## config.mk

```make
export PLATFORM = ihp-sg13g2
export DESIGN_NAME = instr_load_sched
export DESIGN_NICKNAME = d
export VERILOG_FILES = /design/src/rtl/instr_load_sched.sv
export SDC_FILE = /design/constraint.sdc
export NUM_CORES = 1
export LEC_CHECK = 0
export BUFFER_PORTS_ARGS = -buffer_cell sg13g2_buf_2
export CAP_MARGIN = 10
export CORE_MARGIN = 25
export CORE_UTILIZATION = 53
export DETAILED_ROUTE_END_ITERATION = 16
export HOLD_SLACK_MARGIN = 0.02
export PLACE_DENSITY = 0.83
export SYNTH_ARGS = -nofsm -noshare
export SYNTH_HDL_FRONTEND = slang
export SYNTH_SLANG_ARGS = --single-unit
```

## constraint.sdc

```tcl
create_clock -name clk -period 2.4 [get_ports clk]
set_input_delay 0.12 -clock clk [delete_from_list [all_inputs] [get_ports clk]]
set_output_delay 0.12 -clock clk [all_outputs]
set_load 0.02 [all_outputs]
```

## src/rtl/instr_load_sched.sv

```systemverilog
// instr_load_sched: owns the instruction BRAM write port, sequences program
// load from a host byte stream, releases the core, and bounds-checks every
// fetch shift / jump against the loaded program length.
// Optional feature macro: LOAD_CSUM_EN (modulo-256 byte checksum on load).
module instr_load_sched #(
  parameter int ADDR_WIDTH = 8,
  parameter int DATA_WIDTH = 8,
  parameter int DEPTH      = 256
) (
  input  logic                  clk,
  input  logic                  rst,
  input  logic                  load_start,
  input  logic [ADDR_WIDTH:0]   load_len,
  input  logic [7:0]            load_csum,
  input  logic                  load_vld,
  input  logic [DATA_WIDTH-1:0] load_data,
  output logic                  load_rdy,
  output logic                  load_done,
  output logic                  mem_we,
  output logic [ADDR_WIDTH-1:0] mem_waddr,
  output logic [DATA_WIDTH-1:0] mem_wdata,
  output logic                  core_hlt,
  output logic                  core_start,
  input  logic                  fetch_req,
  input  logic [7:0]            fetch_shift_minusone,
  input  logic                  fetch_jump_en,
  input  logic [ADDR_WIDTH-1:0] fetch_jump_addr,
  input  logic [ADDR_WIDTH-1:0] fetch_ptr,
  output logic                  mem_shift_vld,
  output logic [7:0]            mem_shift_minusone,
  output logic                  mem_jump_en,
  output logic [ADDR_WIDTH-1:0] mem_jump_addr,
  output logic                  fault,
  output logic [1:0]            fault_code,
  output logic [ADDR_WIDTH:0]   prog_len
);

  localparam int LW = ADDR_WIDTH + 1;
  // End-of-window width: wide enough that base + shift + 1 never wraps.
  localparam int EW = ((ADDR_WIDTH > 8) ? ADDR_WIDTH : 8) + 2;
  localparam logic [LW-1:0] DEPTH_L = LW'(DEPTH);

  localparam logic [1:0] FC_OVERRUN = 2'd1;
  localparam logic [1:0] FC_JUMP    = 2'd2;
  localparam logic [1:0] FC_LOAD    = 2'd3;

  typedef enum logic [1:0] {S_IDLE, S_LOAD, S_RUN, S_FAULT} state_t;

  state_t          state_q, state_d;
  logic [LW-1:0]   len_q, len_d;
  logic [LW-1:0]   wcnt_q, wcnt_d;
  logic [LW-1:0]   plen_q, plen_d;
  logic            fault_q, fault_d;
  logic [1:0]      code_q, code_d;
  logic            start_q, start_d;

  logic            len_nz, len_bad, reload, last_byte, csum_ok;
  logic            jump_bad, over_bad;
  logic [ADDR_WIDTH-1:0] base;
  logic [EW-1:0]   fetch_end;

`ifdef LOAD_CSUM_EN
  logic [7:0]      csum_q, csum_d;
  logic [7:0]      sum_q, sum_d;
  logic [7:0]      sum_next;

  // Running sum including the byte being accepted this cycle.
  assign sum_next = sum_q + 8'(load_data);
  assign csum_ok  = (sum_next == csum_q);
`else
  logic [7:0]      unused_csum;

  assign unused_csum = load_csum;
  assign csum_ok     = 1'b1;
`endif

  // Length qualification shared by IDLE, RUN (reload) and FAULT.
  assign len_nz  = (load_len != '0);
  assign len_bad = (load_len > DEPTH_L);

  // A non-empty load_start in RUN preempts the core this very cycle.
  assign reload  = (state_q == S_RUN) && load_start && len_nz;

  // Fetch window bounds check, purely combinational.
  assign base      = fetch_jump_en ? fetch_jump_addr : fetch_ptr;
  assign fetch_end = EW'(base) + EW'(fetch_shift_minusone) + EW'(1);
  assign jump_bad  = fetch_jump_en && (LW'(fetch_jump_addr) >= plen_q);
  assign over_bad  = fetch_end > EW'(plen_q);

  assign last_byte = (state_q == S_LOAD) && load_vld && (wcnt_q == len_q - LW'(1));

  // Next-state and register updates for the load/run/fault sequencer.
  always_comb begin
    state_d = state_q;
    len_d   = len_q;
    wcnt_d  = wcnt_q;
    plen_d  = plen_q;
    fault_d = fault_q;
    code_d  = code_q;
    start_d = 1'b0;
`ifdef LOAD_CSUM_EN
    csum_d  = csum_q;
    sum_d   = sum_q;
`endif
    if ((state_q != S_LOAD) && load_start && len_nz) begin
      // Program (re)load request: wins over any concurrent fetch fault.
      if (len_bad) begin
        state_d = S_FAULT;
        fault_d = 1'b1;
        code_d  = FC_LOAD;
      end else begin
        state_d = S_LOAD;
        len_d   = load_len;
        wcnt_d  = '0;
        fault_d = 1'b0;
        code_d  = 2'd0;
`ifdef LOAD_CSUM_EN
        csum_d  = load_csum;
        sum_d   = '0;
`endif
      end
    end else begin
      case (state_q)
        S_LOAD: begin
          if (load_vld) begin
            wcnt_d = wcnt_q + LW'(1);
`ifdef LOAD_CSUM_EN
            sum_d  = sum_next;
`endif
            if (last_byte) begin
              plen_d = len_q;
              if (csum_ok) begin
                state_d = S_RUN;
                start_d = 1'b1;
              end else begin
                state_d = S_FAULT;
                fault_d = 1'b1;
                code_d  = FC_LOAD;
              end
            end
          end
        end
        S_RUN: begin
          if (fetch_req && jump_bad) begin
            state_d = S_FAULT;
            fault_d = 1'b1;
            code_d  = FC_JUMP;
          end else if (fetch_req && over_bad) begin
            state_d = S_FAULT;
            fault_d = 1'b1;
            code_d  = FC_OVERRUN;
          end
        end
        default: ;
      endcase
    end
  end

  // State register with synchronous reset; BRAM contents are untouched.
  always_ff @(posedge clk) begin
    if (rst) begin
      state_q <= S_IDLE;
      len_q   <= '0;
      wcnt_q  <= '0;
      plen_q  <= '0;
      fault_q <= 1'b0;
      code_q  <= 2'd0;
      start_q <= 1'b0;
`ifdef LOAD_CSUM_EN
      csum_q  <= '0;
      sum_q   <= '0;
`endif
    end else begin
      state_q <= state_d;
      len_q   <= len_d;
      wcnt_q  <= wcnt_d;
      plen_q  <= plen_d;
      fault_q <= fault_d;
      code_q  <= code_d;
      start_q <= start_d;
`ifdef LOAD_CSUM_EN
      csum_q  <= csum_d;
      sum_q   <= sum_d;
`endif
    end
  end

  // Host write path: bytes land in BRAM in the cycle they are accepted.
  assign load_rdy  = (state_q == S_LOAD);
  assign mem_we    = load_rdy && load_vld;
  assign mem_waddr = wcnt_q[ADDR_WIDTH-1:0];
  assign mem_wdata = load_data;

  // Core control and gated fetch path.
  assign core_hlt           = (state_q != S_RUN) || reload;
  assign mem_shift_vld      = (state_q == S_RUN) && !reload && fetch_req && !jump_bad && !over_bad;
  assign mem_shift_minusone = fetch_shift_minusone;
  assign mem_jump_en        = fetch_jump_en;
  assign mem_jump_addr      = fetch_jump_addr;

  assign load_done  = start_q;
  assign core_start = start_q;
  assign fault      = fault_q;
  assign fault_code = code_q;
  assign prog_len   = plen_q;

endmodule
```

# Word level (Yosys, flattened, before mapping)
# Cells that the tools add are included.
[totals] regBits=33 inputBits=55 out_inout_bits=51 word_cells=79
[classes] add_sub_neg=4 order_cmp=3 eq_ne=9 n_mux=23 bitwise_logic=4 reduce_logical=29
[op_table] cell="$mux W9" n=4
[op_table] cell="$mux W2" n=11
[op_table] cell="$logic_and A1 B1 Y1" n=13
[op_table] cell="$add A9 B1 Y10 const B" n=1
[op_table] cell="$gt A10 B9 Y1" n=1
[op_table] cell="$add A8 B8 Y9" n=1
[op_table] cell="$add A9 B1 Y9 const B" n=1
[op_table] cell="$eq A9 B9 Y1" n=1
[op_table] cell="$ge A8 B9 Y1" n=1
[op_table] cell="$gt A9 B9 Y1 const B" n=1
[op_table] cell="$reduce_bool A9 Y1" n=1
[op_table] cell="$sub A9 B1 Y9 const B" n=1
[op_table] cell="$mux W8" n=1
[op_table] cell="$reduce_and A4 Y1" n=2
[op_table] cell="$mux W1" n=6
[op_table] cell="$reduce_bool A2 Y1" n=3
[op_table] cell="$reduce_bool A3 Y1" n=2
[op_table] cell="$ne A2 B2 Y1 const B" n=2
[op_table] cell="$ne A4 B1 Y1 const B" n=1
[op_table] cell="$not A1 Y1" n=4
[op_table] cell="$pmux W2 S2" n=1
[op_table] cell="$reduce_and A2 Y1" n=2
[op_table] cell="$reduce_or A4 Y1" n=1
[op_table] cell="$logic_not A1 Y1" n=3
[op_table] cell="other kinds (7)" n=7

# Longest topological paths before layout
# Gate-level depths: netlist of the first run.
[depth] word_depth=9 mapped_depth=13 depth_no_buf=11

# Worst setup path after synthesis of the first run
# Ideal clock, no wire load.
[synth_timing] path_kind="in2reg" from="input fetch_jump_addr[0]" to="register code_q[0] (netlist: fault_code[0])" arrival_ps=1808 setup_slack_ps=466 path_stages=11 n_path_buf=0 path_cell_list="o21ai_1 > a21o_1 > a221oi_1 > a221oi_1 > or4_1 > a221oi_1 > a21o_2 > a22oi_1 > a221oi_1 > a21o_1 > nand3_1"
[synth_between] elab_chain_len=7 word_cells_on_any_way=13 classes_between="add/sub (2); order compare (2); mux (4); reduce/logical (5)"
[synth_lines] element="start: declaration" line_no="27" text="input logic [ADDR_WIDTH-1:0] fetch_jump_addr,"
[synth_lines] element="$mux W8" line_no="85" text="assign base = fetch_jump_en ? fetch_jump_addr : fetch_ptr;"
[synth_lines] element="$add A8 B8 Y9" line_no="86" text="assign fetch_end = EW'(base) + EW'(fetch_shift_minusone) + EW'(1);"
[synth_lines] element="$add A9 B1 Y10" line_no="86"
[synth_lines] element="$gt A10 B9 Y1" line_no="88" text="assign over_bad = fetch_end > EW'(plen_q);"
[synth_lines] element="$logic_and A1 B1 Y1" line_no="148" text="end else if (fetch_req && over_bad) begin"
[synth_lines] element="$reduce_bool A3 Y1 (no line)"
[synth_lines] element="$reduce_and A2 Y1 (no line)"
[synth_lines] element="end signal: assignment" line_no="179" text="code_q <= code_d;"
[synth_lines] element="end: declaration" line_no="54" text="logic [1:0] code_q, code_d;"
# Several ways; a longest one is shown, not always the timed one. The select of a mux whose other input is x is not followed.
# A chain may end at the register's enable or synchronous reset.

# Worst setup path after layout of the first run
[layout_timing] from="input fetch_jump_en" to="output mem_shift_vld"
[layout_between] elab_chain_len=6 word_cells_on_any_way=9 classes_between="add/sub (2); order compare (1); mux (1); reduce/logical (5)"
[layout_lines] element="start: declaration" line_no="26" text="input logic fetch_jump_en,"
[layout_lines] element="$mux W8" line_no="85"
[layout_lines] element="$add A8 B8 Y9" line_no="86"
[layout_lines] element="$add A9 B1 Y10" line_no="86"
[layout_lines] element="$gt A10 B9 Y1" line_no="88"
[layout_lines] element="$logic_not A1 Y1" line_no="196" text="assign mem_shift_vld = (state_q == S_RUN) && !reload && fetch_req && !jump_bad && !over_bad;"
[layout_lines] element="$logic_and A1 B1 Y1 *" line_no="196"
[layout_lines] element="end: declaration" line_no="29" text="output logic mem_shift_vld,"
# Mark *: on every way between the ends. The rest lies on a longest branch, timed or not.

==> metrics.txt, run 1 <==
number of levels in the clock H-tree 3; shortest period the worst path allows 2.15 ns; status finished, final reports clean; worst reg-to-reg path cell count 11; final count of hold timing violations 0; leakage power summed over all cells roughly 0.22 µW; Filler cells approximately 510; Final Cycle Share 0.896; overall global routing resource usage 0.0694; clock tree from TritonCTS done; most used flip-flop cell after synthesis dfrbpq_1; routed via count 2,824; slowest cell on the critical path mux2_1; final setup violation count 0; antenna violations before repair 0; number of unique standard cell types used by synthesis 31; worst hold margin between 0.08 and 0.09 ns; overflow left after global routing 0; CTS root buffer buf_4; first-pass GRT wire length 17.5 mm; net total in the final layout 544; drc violations 0; Power, Total between 1000 and 1500 µW; dominant cell type by count on the critical path buf_2; total clock buffers created by CTS 9; count of routing violations after the opening detailed-route iteration roughly 190; tap cell count 0; routed length per placed instance 22.9 µm; largest voltage drop on the vdd net slightly above 4000 µV; combined area of the multi-input logic cells about 3000 µm²; max-fanout violation count 0; die area about 22,000 µm²; effective utilization at floorplan 0.550; share of layout cells above drive strength 1 0.198; Std-Cell Core Area ~9000 µm²; Worst Hold Path EP len_q[5]; tightest slew margin relative to the limit 0.896; insertion delay of the later-clocked pin in the worst-skew pair between 0.2 and 0.25 ns; Routed WL between 10 and 15 mm; buffers from clock root to sink, at most 2; maximum fanout encountered on the critical timing path 8; Initial DRT Pass Iterations 4; most frequent cells in the layout buf_2, nand2_1, nor2_1, dfrbpq_1, tiehi; final cell area excluding filler cells between 5000 and 6000 µm²; arrival time at the worst endpoint 2.03 ns; RSZ-0062 raised after global routing no; post-placement cell area 5750 µm²; crit-path cells buf_2 -> buf_2 -> mux2_1 -> or2_1 -> and2_1 -> a221oi_1 -> xnor2_1 -> a221oi_1 -> o21ai_1 -> o21ai_1 -> a221oi_1 -> buf_2 -> nor4_1 -> buf_2; IO buf count just over 80; beginning of the worst hold path load_len[5]; internal reg-to-reg setup slack between 0.4 and 0.5 ns; endpoint of the worst register-to-register path prog_len[7]; Seq/Total Area, Yosys 0.321; Buf/Inv on CP 4; final-layout setup total negative slack 0 ns; Critical Path Sink Type primary output; Die X-Extent 148 µm; Worst path max stage delay roughly 0.20 ns; floorplan row count 25; Worst Max-Slew Pin Slew 0.261 ns; type of the worst min-delay path input port to flip-flop; number of global-route vias before repair 2,757; Resize count post-CTS 0; count of clock tree sinks 33; peak clock frequency supported by timing between 0.4 and 0.5 GHz; worst hold path depth 3; Synth Cell Area 5040 µm²; largest net degree at the start of global routing 9; yosys synthesis warning count 1; Seq. cell area 1620 µm²; most common library cell in the layout ignoring fill and taps buf_2; number of ports placed on the die boundary approximately 110; Worst Clk Skew 0.00629 ns; register clock-pin slew on the reported worst setup and hold paths ~0.04 ns; critical path start-end classification input port to primary output; Max Cap Viol 0; Syn-to-layout area delta 18.4%; Worst R2R Start len_q[1]; final antenna-violating net count 0; dpl hpwl 9.32 mm; count of antenna diodes in the layout 0; number of instances in the synthesized netlist ~400; total power divided by cell area ~220 nW/µm²; CP startpoint kind input port; mean instance size in the synthesized netlist ~13 µm²; cell type group with the largest total delay on the critical path compound AO/OA/AOI/OAI gates; die boundary height about 150 µm; flip-flop and latch count after synthesis 33; post-DR vias/cell ~5.7; Final Max Slew Viols 0; GPL Wtd Cong between 0.5 and 0.6; worst path required time about 2.3 ns
[where the power goes]
| part | internal (µW) | switching, µW |
|---|---|---|
| sequential | 762 | 10.3 |
| clock | 146 | 137 |
| combinational | 108 | 143 |
[per-layer routing]
| layer | global-route usage | vias up | routed length (µm) |
|---|---|---|---|
| Metal1 | - | 1499 | - |
| Metal4 | 0.000211 | 0 | 219 |
| Metal5 | 0 | - | 0 |
| Metal3 | 0.0955 | 59 | 4610 |
| Metal2 | 0.194 | 1266 | 6480 |
[what timing repair did]
| item | in CTS | in global routing |
|---|---|---|
| setup buffers | 0 | 6 |
| hold buffers | 0 | 0 |
| setup endpoints to repair | 0 | 1 |
| endpoints found under the hold margin | 0 | 0 |
[registers in the layout (all words and copies together) (netlist names)]
signal / count
wcnt_q: 9
len_q: 9
prog_len: 9
core_start: 1
state_q: 2
fault: 1
fault_code: 2
[tightest hold or removal path, stage by stage]
cell and delay, ns:
buf_2 0.06, nand2_1 0.03, a21oi_1 0.05
[synthesized netlist by cell type (3+ instances only)]
library cell   n  area [µm²]
nor2_1        41         298
o21ai_1       15         136
a21o_1         9         114
inv_1         15        81.6
xor2_1        12         174
and2_1         7        63.5
or2_1          9        81.6
nand3b_1       4        50.8
buf_1         43         312
nand2b_1      16         145
nand3_1       13         118
dfrbpq_1      33        1620
nor4_1         4        43.5
mux2_1        13         236
nand2_1       48         348
nor3_1        11        99.8
a22oi_1        6        65.1
mux2_2         3        59.9
xnor2_1       10         145
a221oi_1      12         174
nand4_1        7        76.2
nor2b_1       21         191
a21oi_1       31         281
and3_1         3        38.1
[cells by family after synthesis]
family	share of synthesized area
other	0.00144
XOR/XNOR	0.0634
multiplexers	0.0587
AND/OR/NAND/NOR	0.317
AO/OA/AOI/OAI	0.156
flip-flops	0.321
buffers and inverters	0.0828
[area by class of cell]
| class | count | area share |
|---|---|---|
| clock buffer | 9 | 0.0219 |
| clock inverter | 7 | 0.00638 |
| inverter | 15 | 0.0137 |
| multi-input combinational | 299 | 0.502 |
| sequential | 33 | 0.271 |
| tie | 33 | 0.0401 |
| timing repair buffer | 98 | 0.145 |
[how the worst max path moves through the flow]
| stage | cells past startpoint | startpoint | endpoint | slack, ns |
|---|---|---|---|---|
| 2_1_floorplan | 11 | fetch_jump_addr[0] | fault_code[0] | 0.47 |
| 3_3_place_gp | 12 | fetch_jump_addr[0] | fault_code[0] | 0.14 |
| 3_5_place_dp | 12 | fetch_shift_minusone[0] | fault_code[0] | 0.05 |
| 4_1_cts | 12 | fetch_shift_minusone[0] | mem_shift_vld | 0.09 |
| 5_1_grt | 14 | fetch_jump_en | mem_shift_vld | 0.007 |
| 6_report | 14 | fetch_jump_en | mem_shift_vld | 0.25 |
[through the flow]
step                std cells  setup WS (ns)   util
CTS                       488         0.0909  0.646
global route              494        0.00702  0.651
global placement          472          0.141  0.628
detailed placement        472         0.0471  0.628
finish                    494          0.249  0.651
floorplan                 425          0.466      -
(Power assumes the default switching activity.)
==> inputs of run 2 (changes only) <==
- CORE_UTILIZATION: 53 -> 54
- CTS_BUF_LIST: not set -> sg13g2_buf_4
- GPL_TIMING_DRIVEN: not set -> 0
- PLACE_DENSITY: 0.83 -> 0.84
==> run 2 against run 1 <==
Compared with the run above: total power grew 1.3%; sequential cell count is the same; combinational power is 8.0% higher; via count rose by 1.7%; die area down 1.2%; critical endpoint unchanged; largest cell class unchanged.
==> metrics.txt, run 2 (synthesis gave the netlist of run 1 again) <==
insertion delay of the later-clocked pin in the worst-skew pair 0.22 ns (about the same); Final Max Slew Viols 0 (unchanged); post-DR vias/cell 5.31 (was 5.72); fraction of power consumed by sequential logic 0.584 (was 0.591); tap cell count 0 (unchanged); final antenna-violating net count 0 (unchanged); first-pass GRT wire length 18.2 mm (was 17.5 mm); GPL Wtd Cong 0.551 (was 0.560); status finished, final reports clean (unchanged); type of the worst min-delay path input port to flip-flop (unchanged); internal portion of total power 1030 µW (was 1020 µW); routed length per placed instance 21.7 µm (was 22.9 µm); RSZ-0062 raised after global routing no (unchanged); Power, Total 1320 µW (was 1310 µW); number of ports placed on the die boundary 106 (unchanged); arrival time at the worst endpoint 2.10 ns (was 2.03 ns); Final Cycle Share 0.923 (was 0.896); Syn-to-layout area delta 26.1% (was 18.4%); Std-Cell Core Area 9070 µm² (was 9160 µm²); total power divided by cell area 208 nW/µm² (was 219 nW/µm²); maximum fanout encountered on the critical timing path 8 (unchanged); Net Switching 295 µW (was 290 µW); count of routing violations after the opening detailed-route iteration 195 (was 194); tightest slew margin relative to the limit 0.862 (was 0.896); total clock buffers created by CTS 9 (unchanged); most frequent cells in the layout buf_2, buf_1, nand2_1, nor2_1 (was buf_2, nand2_1, nor2_1, dfrbpq_1, tiehi); fin cells 541 (was 494); Worst Clk Skew 0.00485 ns (was 0.00629 ns); die area 21,500 µm² (was 21,800 µm²); overall global routing resource usage 0.0734 (was 0.0694); Worst R2R Start len_q[1] (unchanged); register clock-pin slew on the reported worst setup and hold paths 0.04 ns (about the same); Critical Path Sink Type primary output (unchanged); largest voltage drop on the vdd net 2690 µV (was 4040 µV); Post-CTS Hold Fix Bufs 0 (unchanged); buffers from clock root to sink, at most 2 (unchanged); CP startpoint kind input port (unchanged); Routed WL 11.8 mm (was 11.3 mm); Initial DRT Pass Iterations 4 (unchanged); worst path required time 2.28 ns (about the same); peak clock frequency supported by timing 0.451 GHz (was 0.465 GHz); worst hold margin 0.0745 ns (was 0.0813 ns); shortest period the worst path allows 2.22 ns (was 2.15 ns); Worst path max stage delay 0.20 ns (about the same); power share of the clock group 0.212 (was 0.217); effective utilization at floorplan 0.556 (was 0.550); switching fraction of total power 0.223 (was 0.222); count of clock tree sinks 33 (unchanged); die boundary height 147 µm (was 148 µm); drc violations 0 (unchanged); routed via count 2,871 (was 2,824); critical path start-end classification input port to primary output (unchanged); cell type group with the largest total delay on the critical path compound AO/OA/AOI/OAI gates (unchanged); largest net degree at the start of global routing 9 (unchanged); floorplan row count 25 (unchanged); CTS root buffer buf_4 (unchanged); max-fanout violation count 0 (unchanged); final count of hold timing violations 0 (unchanged); share of layout cells above drive strength 1 0.200 (was 0.198); crit-path cells buf_2 -> buf_4 -> buf_4 -> mux2_1 -> xor2_1 -> a21oi_1 -> nor4_1 -> o21ai_1 -> a221oi_1 -> o21ai_1 -> o21ai_1 -> a221oi_1 -> nor4_2 -> buf_2 (was buf_2 -> buf_2 -> mux2_1 -> or2_1 -> and2_1 -> a221oi_1 -> xnor2_1 -> a221oi_1 -> o21ai_1 -> o21ai_1 -> a221oi_1 -> buf_2 -> nor4_1 -> buf_2); most common library cell in the layout ignoring fill and taps buf_2 (unchanged); dpl hpwl 9.90 mm (was 9.32 mm); critical path launch point fetch_jump_en (unchanged); Buf/Inv on CP 4 (unchanged); count of antenna diodes in the layout 0 (unchanged); Worst Max-Slew Pin Slew 0.347 ns (was 0.261 ns); Die X-Extent 147 µm (was 148 µm); cell count after placement 521 (was 472); slowest cell on the critical path a221oi_1 (was mux2_1); number of levels in the clock H-tree 3 (unchanged); number of global-route vias before repair 2,796 (was 2,757); beginning of the worst hold path load_len[6] (was load_len[5]); clock tree from TritonCTS done (unchanged); dominant cell type by count on the critical path o21ai_1 (was buf_2); final setup violation count 0 (unchanged); net total in the final layout 591 (was 544); Max Cap Viol 0 (unchanged); overflow left after global routing 0 (unchanged); leakage power summed over all cells 0.197 µW (was 0.222 µW); antenna violations before repair 0 (unchanged); IO buf count 88 (was 81); combinational power share 0.204 (was 0.192)
==> run 2: what timing repair did <==
action	in CTS	in global routing
setup endpoints to repair	1	6
resized for setup	0	5
pin swaps	1	2
setup buffers	2	2
==> run 2: metrics by stage <==
step / setup WS [ns] / util / TNS [ns] / instance area [µm²]
CTS: 0.0268 / 0.696 / 0 / 6310
detailed placement: -0.0752 / 0.676 / -0.236 / 6130
floorplan: 0.466 / - / 0 / 5270
finish: 0.185 / 0.701 / 0 / 6360
global placement: 0.0903 / 0.669 / 0 / 6070
global route: 0.0141 / 0.701 / 0 / 6360
==> run 2: worst register-to-register path: cells and delay by family (launching register included) <==
family	cells	stage delay (ns)
multiplexers	1	0.17
XOR/XNOR	1	0.14
AND/OR/NAND/NOR	6	0.87
buffers and inverters	3	0.42
flip-flops	1	0.25
AO/OA/AOI/OAI	2	0.19
==> run 2: power groups by stage <==
stage / logic, µW / registers (µW) / clock network, µW
detailed placement: 264 / 781 / 0
finish: 271 / 772 / 280
CTS: 267 / 772 / 291
global route: 300 / 773 / 316
floorplan: 174 / 781 / 0
global placement: 253 / 781 / 0
==> run 2: final timing paths <==
| kind | end | slack (ns) | cells after the start |
|---|---|---|---|
| worst max-delay path | mem_shift_vld | 0.18 | 14 |
| worst min-delay path | len_q[6] | 0.07 | 3 |
| worst max register to register | prog_len[3] | 0.25 | 13 |
| worst min register to register | wcnt_q[8] | 0.33 | 2 |
==> run 2: metal layers <==
metal	up-vias	global-route usage	routed length, µm
Metal2	1232	0.209	6980
Metal3	46	0.0982	4490
Metal1	1593	-	-
Metal4	0	0	295
Metal5	-	0	0
==> run 2: cell type report <==
cell class	count	area [µm²]
Multi-Input combinational cell	299	3020
Tie cell	33	240
Clock buffer	9	131
Clock inverter	7	38.1
Fill cell	490	2720
Buffer	45	336
Sequential cell	33	1620
Inverter	15	81.6
Timing Repair Buffer	100	893
==> inputs of run 3 (changes only) <==
- GPL_TIMING_DRIVEN: 0 -> not set
==> run 3 against run 2 <==
Compared with the run above: non-clock buffer count is 50 lower; clock skew grew 0.0023 ns; final area shrank 6.5%; cell count fell by 9.2%; wire length down 9.4%; via count shrank 3.6%; clock-buffer cell count did not move; global-route usage shrank 0.52 points; die area unchanged; critical path depth decreased by 1; sequential power about the same; combinational power is 8.9% lower; critical path type unchanged; largest cell class unchanged; highest routed layer unchanged.
==> metrics.txt, run 3 (synthesis gave the netlist of run 1 again) <==
status finished, final reports clean (unchanged); insertion delay of the later-clocked pin in the worst-skew pair 0.22 ns (about the same); Final Max Slew Viols 0 (unchanged); most common library cell in the layout ignoring fill and taps buf_2 (unchanged); count of clock tree sinks 33 (unchanged); die area 21,500 µm² (unchanged); peak clock frequency supported by timing 0.457 GHz (was 0.451 GHz); shortest period the worst path allows 2.19 ns (was 2.22 ns); largest voltage drop on the vdd net 3390 µV (was 2690 µV); count of routing violations after the opening detailed-route iteration 194 (was 195); tightest slew margin relative to the limit 0.872 (was 0.862); Critical Path Sink Type primary output (unchanged); RSZ-0062 raised after global routing no (unchanged); overflow left after global routing 0 (unchanged); Std-Cell Core Area 9070 µm² (unchanged); arrival time at the worst endpoint 2.07 ns (was 2.10 ns); critical path start-end classification input port to primary output (unchanged); final count of hold timing violations 0 (unchanged); number of global-route vias before repair 2,719 (was 2,796); total power divided by cell area 219 nW/µm² (was 208 nW/µm²); Buf/Inv on CP 3 (was 4); type of the worst min-delay path input port to flip-flop (unchanged); Routed WL 10.7 mm (was 11.8 mm); crit-path cells buf_2 -> buf_2 -> mux2_1 -> or2_1 -> and2_1 -> a221oi_1 -> xnor2_1 -> nand4_1 -> nand4_1 -> o21ai_1 -> a221oi_1 -> nor4_1 -> buf_2 (was buf_2 -> buf_4 -> buf_4 -> mux2_1 -> xor2_1 -> a21oi_1 -> nor4_1 -> o21ai_1 -> a221oi_1 -> o21ai_1 -> o21ai_1 -> a221oi_1 -> nor4_2 -> buf_2); number of levels in the clock H-tree 3 (unchanged); IO buf count 81 (was 88); post-DR vias/cell 5.64 (was 5.31); die boundary height 147 µm (unchanged); Final Cycle Share 0.912 (was 0.923); number of ports placed on the die boundary 106 (unchanged); share of layout cells above drive strength 1 0.196 (was 0.200); Worst Max-Slew Pin Slew 0.322 ns (was 0.347 ns); final-layout setup total negative slack 0 ns (unchanged); Power, Total 1300 µW (was 1320 µW); CP startpoint kind input port (unchanged); most frequent cells in the layout buf_2, nand2_1, nor2_1, dfrbpq_1, tiehi (was buf_2, buf_1, nand2_1, nor2_1); effective utilization at floorplan 0.556 (unchanged); Filler cells 491 (was 490); net total in the final layout 541 (was 591); first-pass GRT wire length 16.9 mm (was 18.2 mm); Max Cap Viol 0 (unchanged); largest net degree at the start of global routing 9 (unchanged); maximum fanout encountered on the critical timing path 7 (was 8); count of antenna diodes in the layout 0 (unchanged); routed via count 2,767 (was 2,871); final antenna-violating net count 0 (unchanged); Initial DRT Pass Iterations 4 (unchanged); Worst path max stage delay 0.31 ns (was 0.20 ns); CTS root buffer buf_4 (unchanged); register clock-pin slew on the reported worst setup and hold paths 0.04 ns (about the same); worst path required time 2.28 ns (about the same); slowest cell on the critical path a221oi_1 (unchanged); buffers from clock root to sink, at most 2 (unchanged); final setup violation count 0 (unchanged); Post-CTS Hold Fix Bufs 0 (unchanged); floorplan row count 25 (unchanged); clock tree from TritonCTS done (unchanged); routed length per placed instance 21.7 µm (about the same); Die X-Extent 147 µm (unchanged); dpl hpwl 8.98 mm (was 9.90 mm); leakage power summed over all cells 0.221 µW (was 0.197 µW); dominant cell type by count on the critical path buf_2 (was o21ai_1); cell type group with the largest total delay on the critical path simple AND/OR/NAND/NOR gates (was compound AO/OA/AOI/OAI gates); overall global routing resource usage 0.0681 (was 0.0734); Syn-to-layout area delta 17.9% (was 26.1%); tap cell count 0 (unchanged); GPL Wtd Cong 0.551 (about the same); Resize count post-CTS 0 (unchanged); Worst Clk Skew 0.00712 ns (was 0.00485 ns); post-CTS repair timing setup buffer count 0 (was 2); drc violations 0 (unchanged); max-fanout violation count 0 (unchanged); antenna violations before repair 0 (unchanged); total clock buffers created by CTS 9 (unchanged)
run 3: cell types whose count changed in the layout (fill, tap and decap cells not counted), sizes merged:
cell,change
buf,-50
run 3: per-stage QoR:
stage               instances  setup WS [ns]  hold slack, ns  utilization  cell area (µm²)
finish                    491          0.212          0.0515        0.655             5940
global route              491         0.0421          0.0562        0.655             5940
CTS                       490          0.217          0.0443        0.654             5940
detailed placement        474          0.197           0.240        0.636             5770
global placement          474          0.245           0.240        0.636             5770
floorplan                 425          0.466           0.226            -             5270
run 3: layer usage:
| metal | GRT usage | up-vias | wire length [µm] |
|---|---|---|---|
| Metal1 | - | 1496 | - |
| Metal2 | 0.186 | 1217 | 6090 |
| Metal3 | 0.0972 | 54 | 4390 |
| Metal4 | 0 | 0 | 181 |
| Metal5 | 0 | - | 0 |
run 3: cell type report:
cell class	count	area, µm²	share of cell area
clock buffers	9	131	0.0220
clock inverters	7	38.1	0.00641
inverters	15	81.6	0.0137
multi-input cells	299	3000	0.505
flip-flops and latches	33	1620	0.272
tie cells	33	240	0.0403
repair buffers	95	838	0.141
run 3: where the power goes:
| group | switching [µW] | internal, µW |
|---|---|---|
| Clock | 135 | 146 |
| Sequential | 9.87 | 762 |
| Combinational | 140 | 107 |
| Total | 285 | 1010 |
run 3: worst paths after layout:
path | cells past startpoint | slack (ns) | endpoint | from
setup reg to reg | 11 | 0.38 | prog_len[4] | len_q[1]
setup / recovery | 13 | 0.21 | mem_shift_vld | fetch_jump_en
hold reg to reg | 2 | 0.34 | len_q[7] | len_q[7]
hold / removal | 2 | 0.05 | prog_len[8] | rst
run 3: worst reg2reg max path: stages (launching register included):
cell and delay (ns):
dfrbpq_1 0.23, nor3_1 0.17, nor2b_1 0.20, nor2b_1 0.16
nor2b_1 0.20, xor2_1 0.15, a21oi_1 0.08, o21ai_1 0.10
nand4_1 0.14, buf_1 0.18, mux2_1 0.17, nor2b_1 0.10
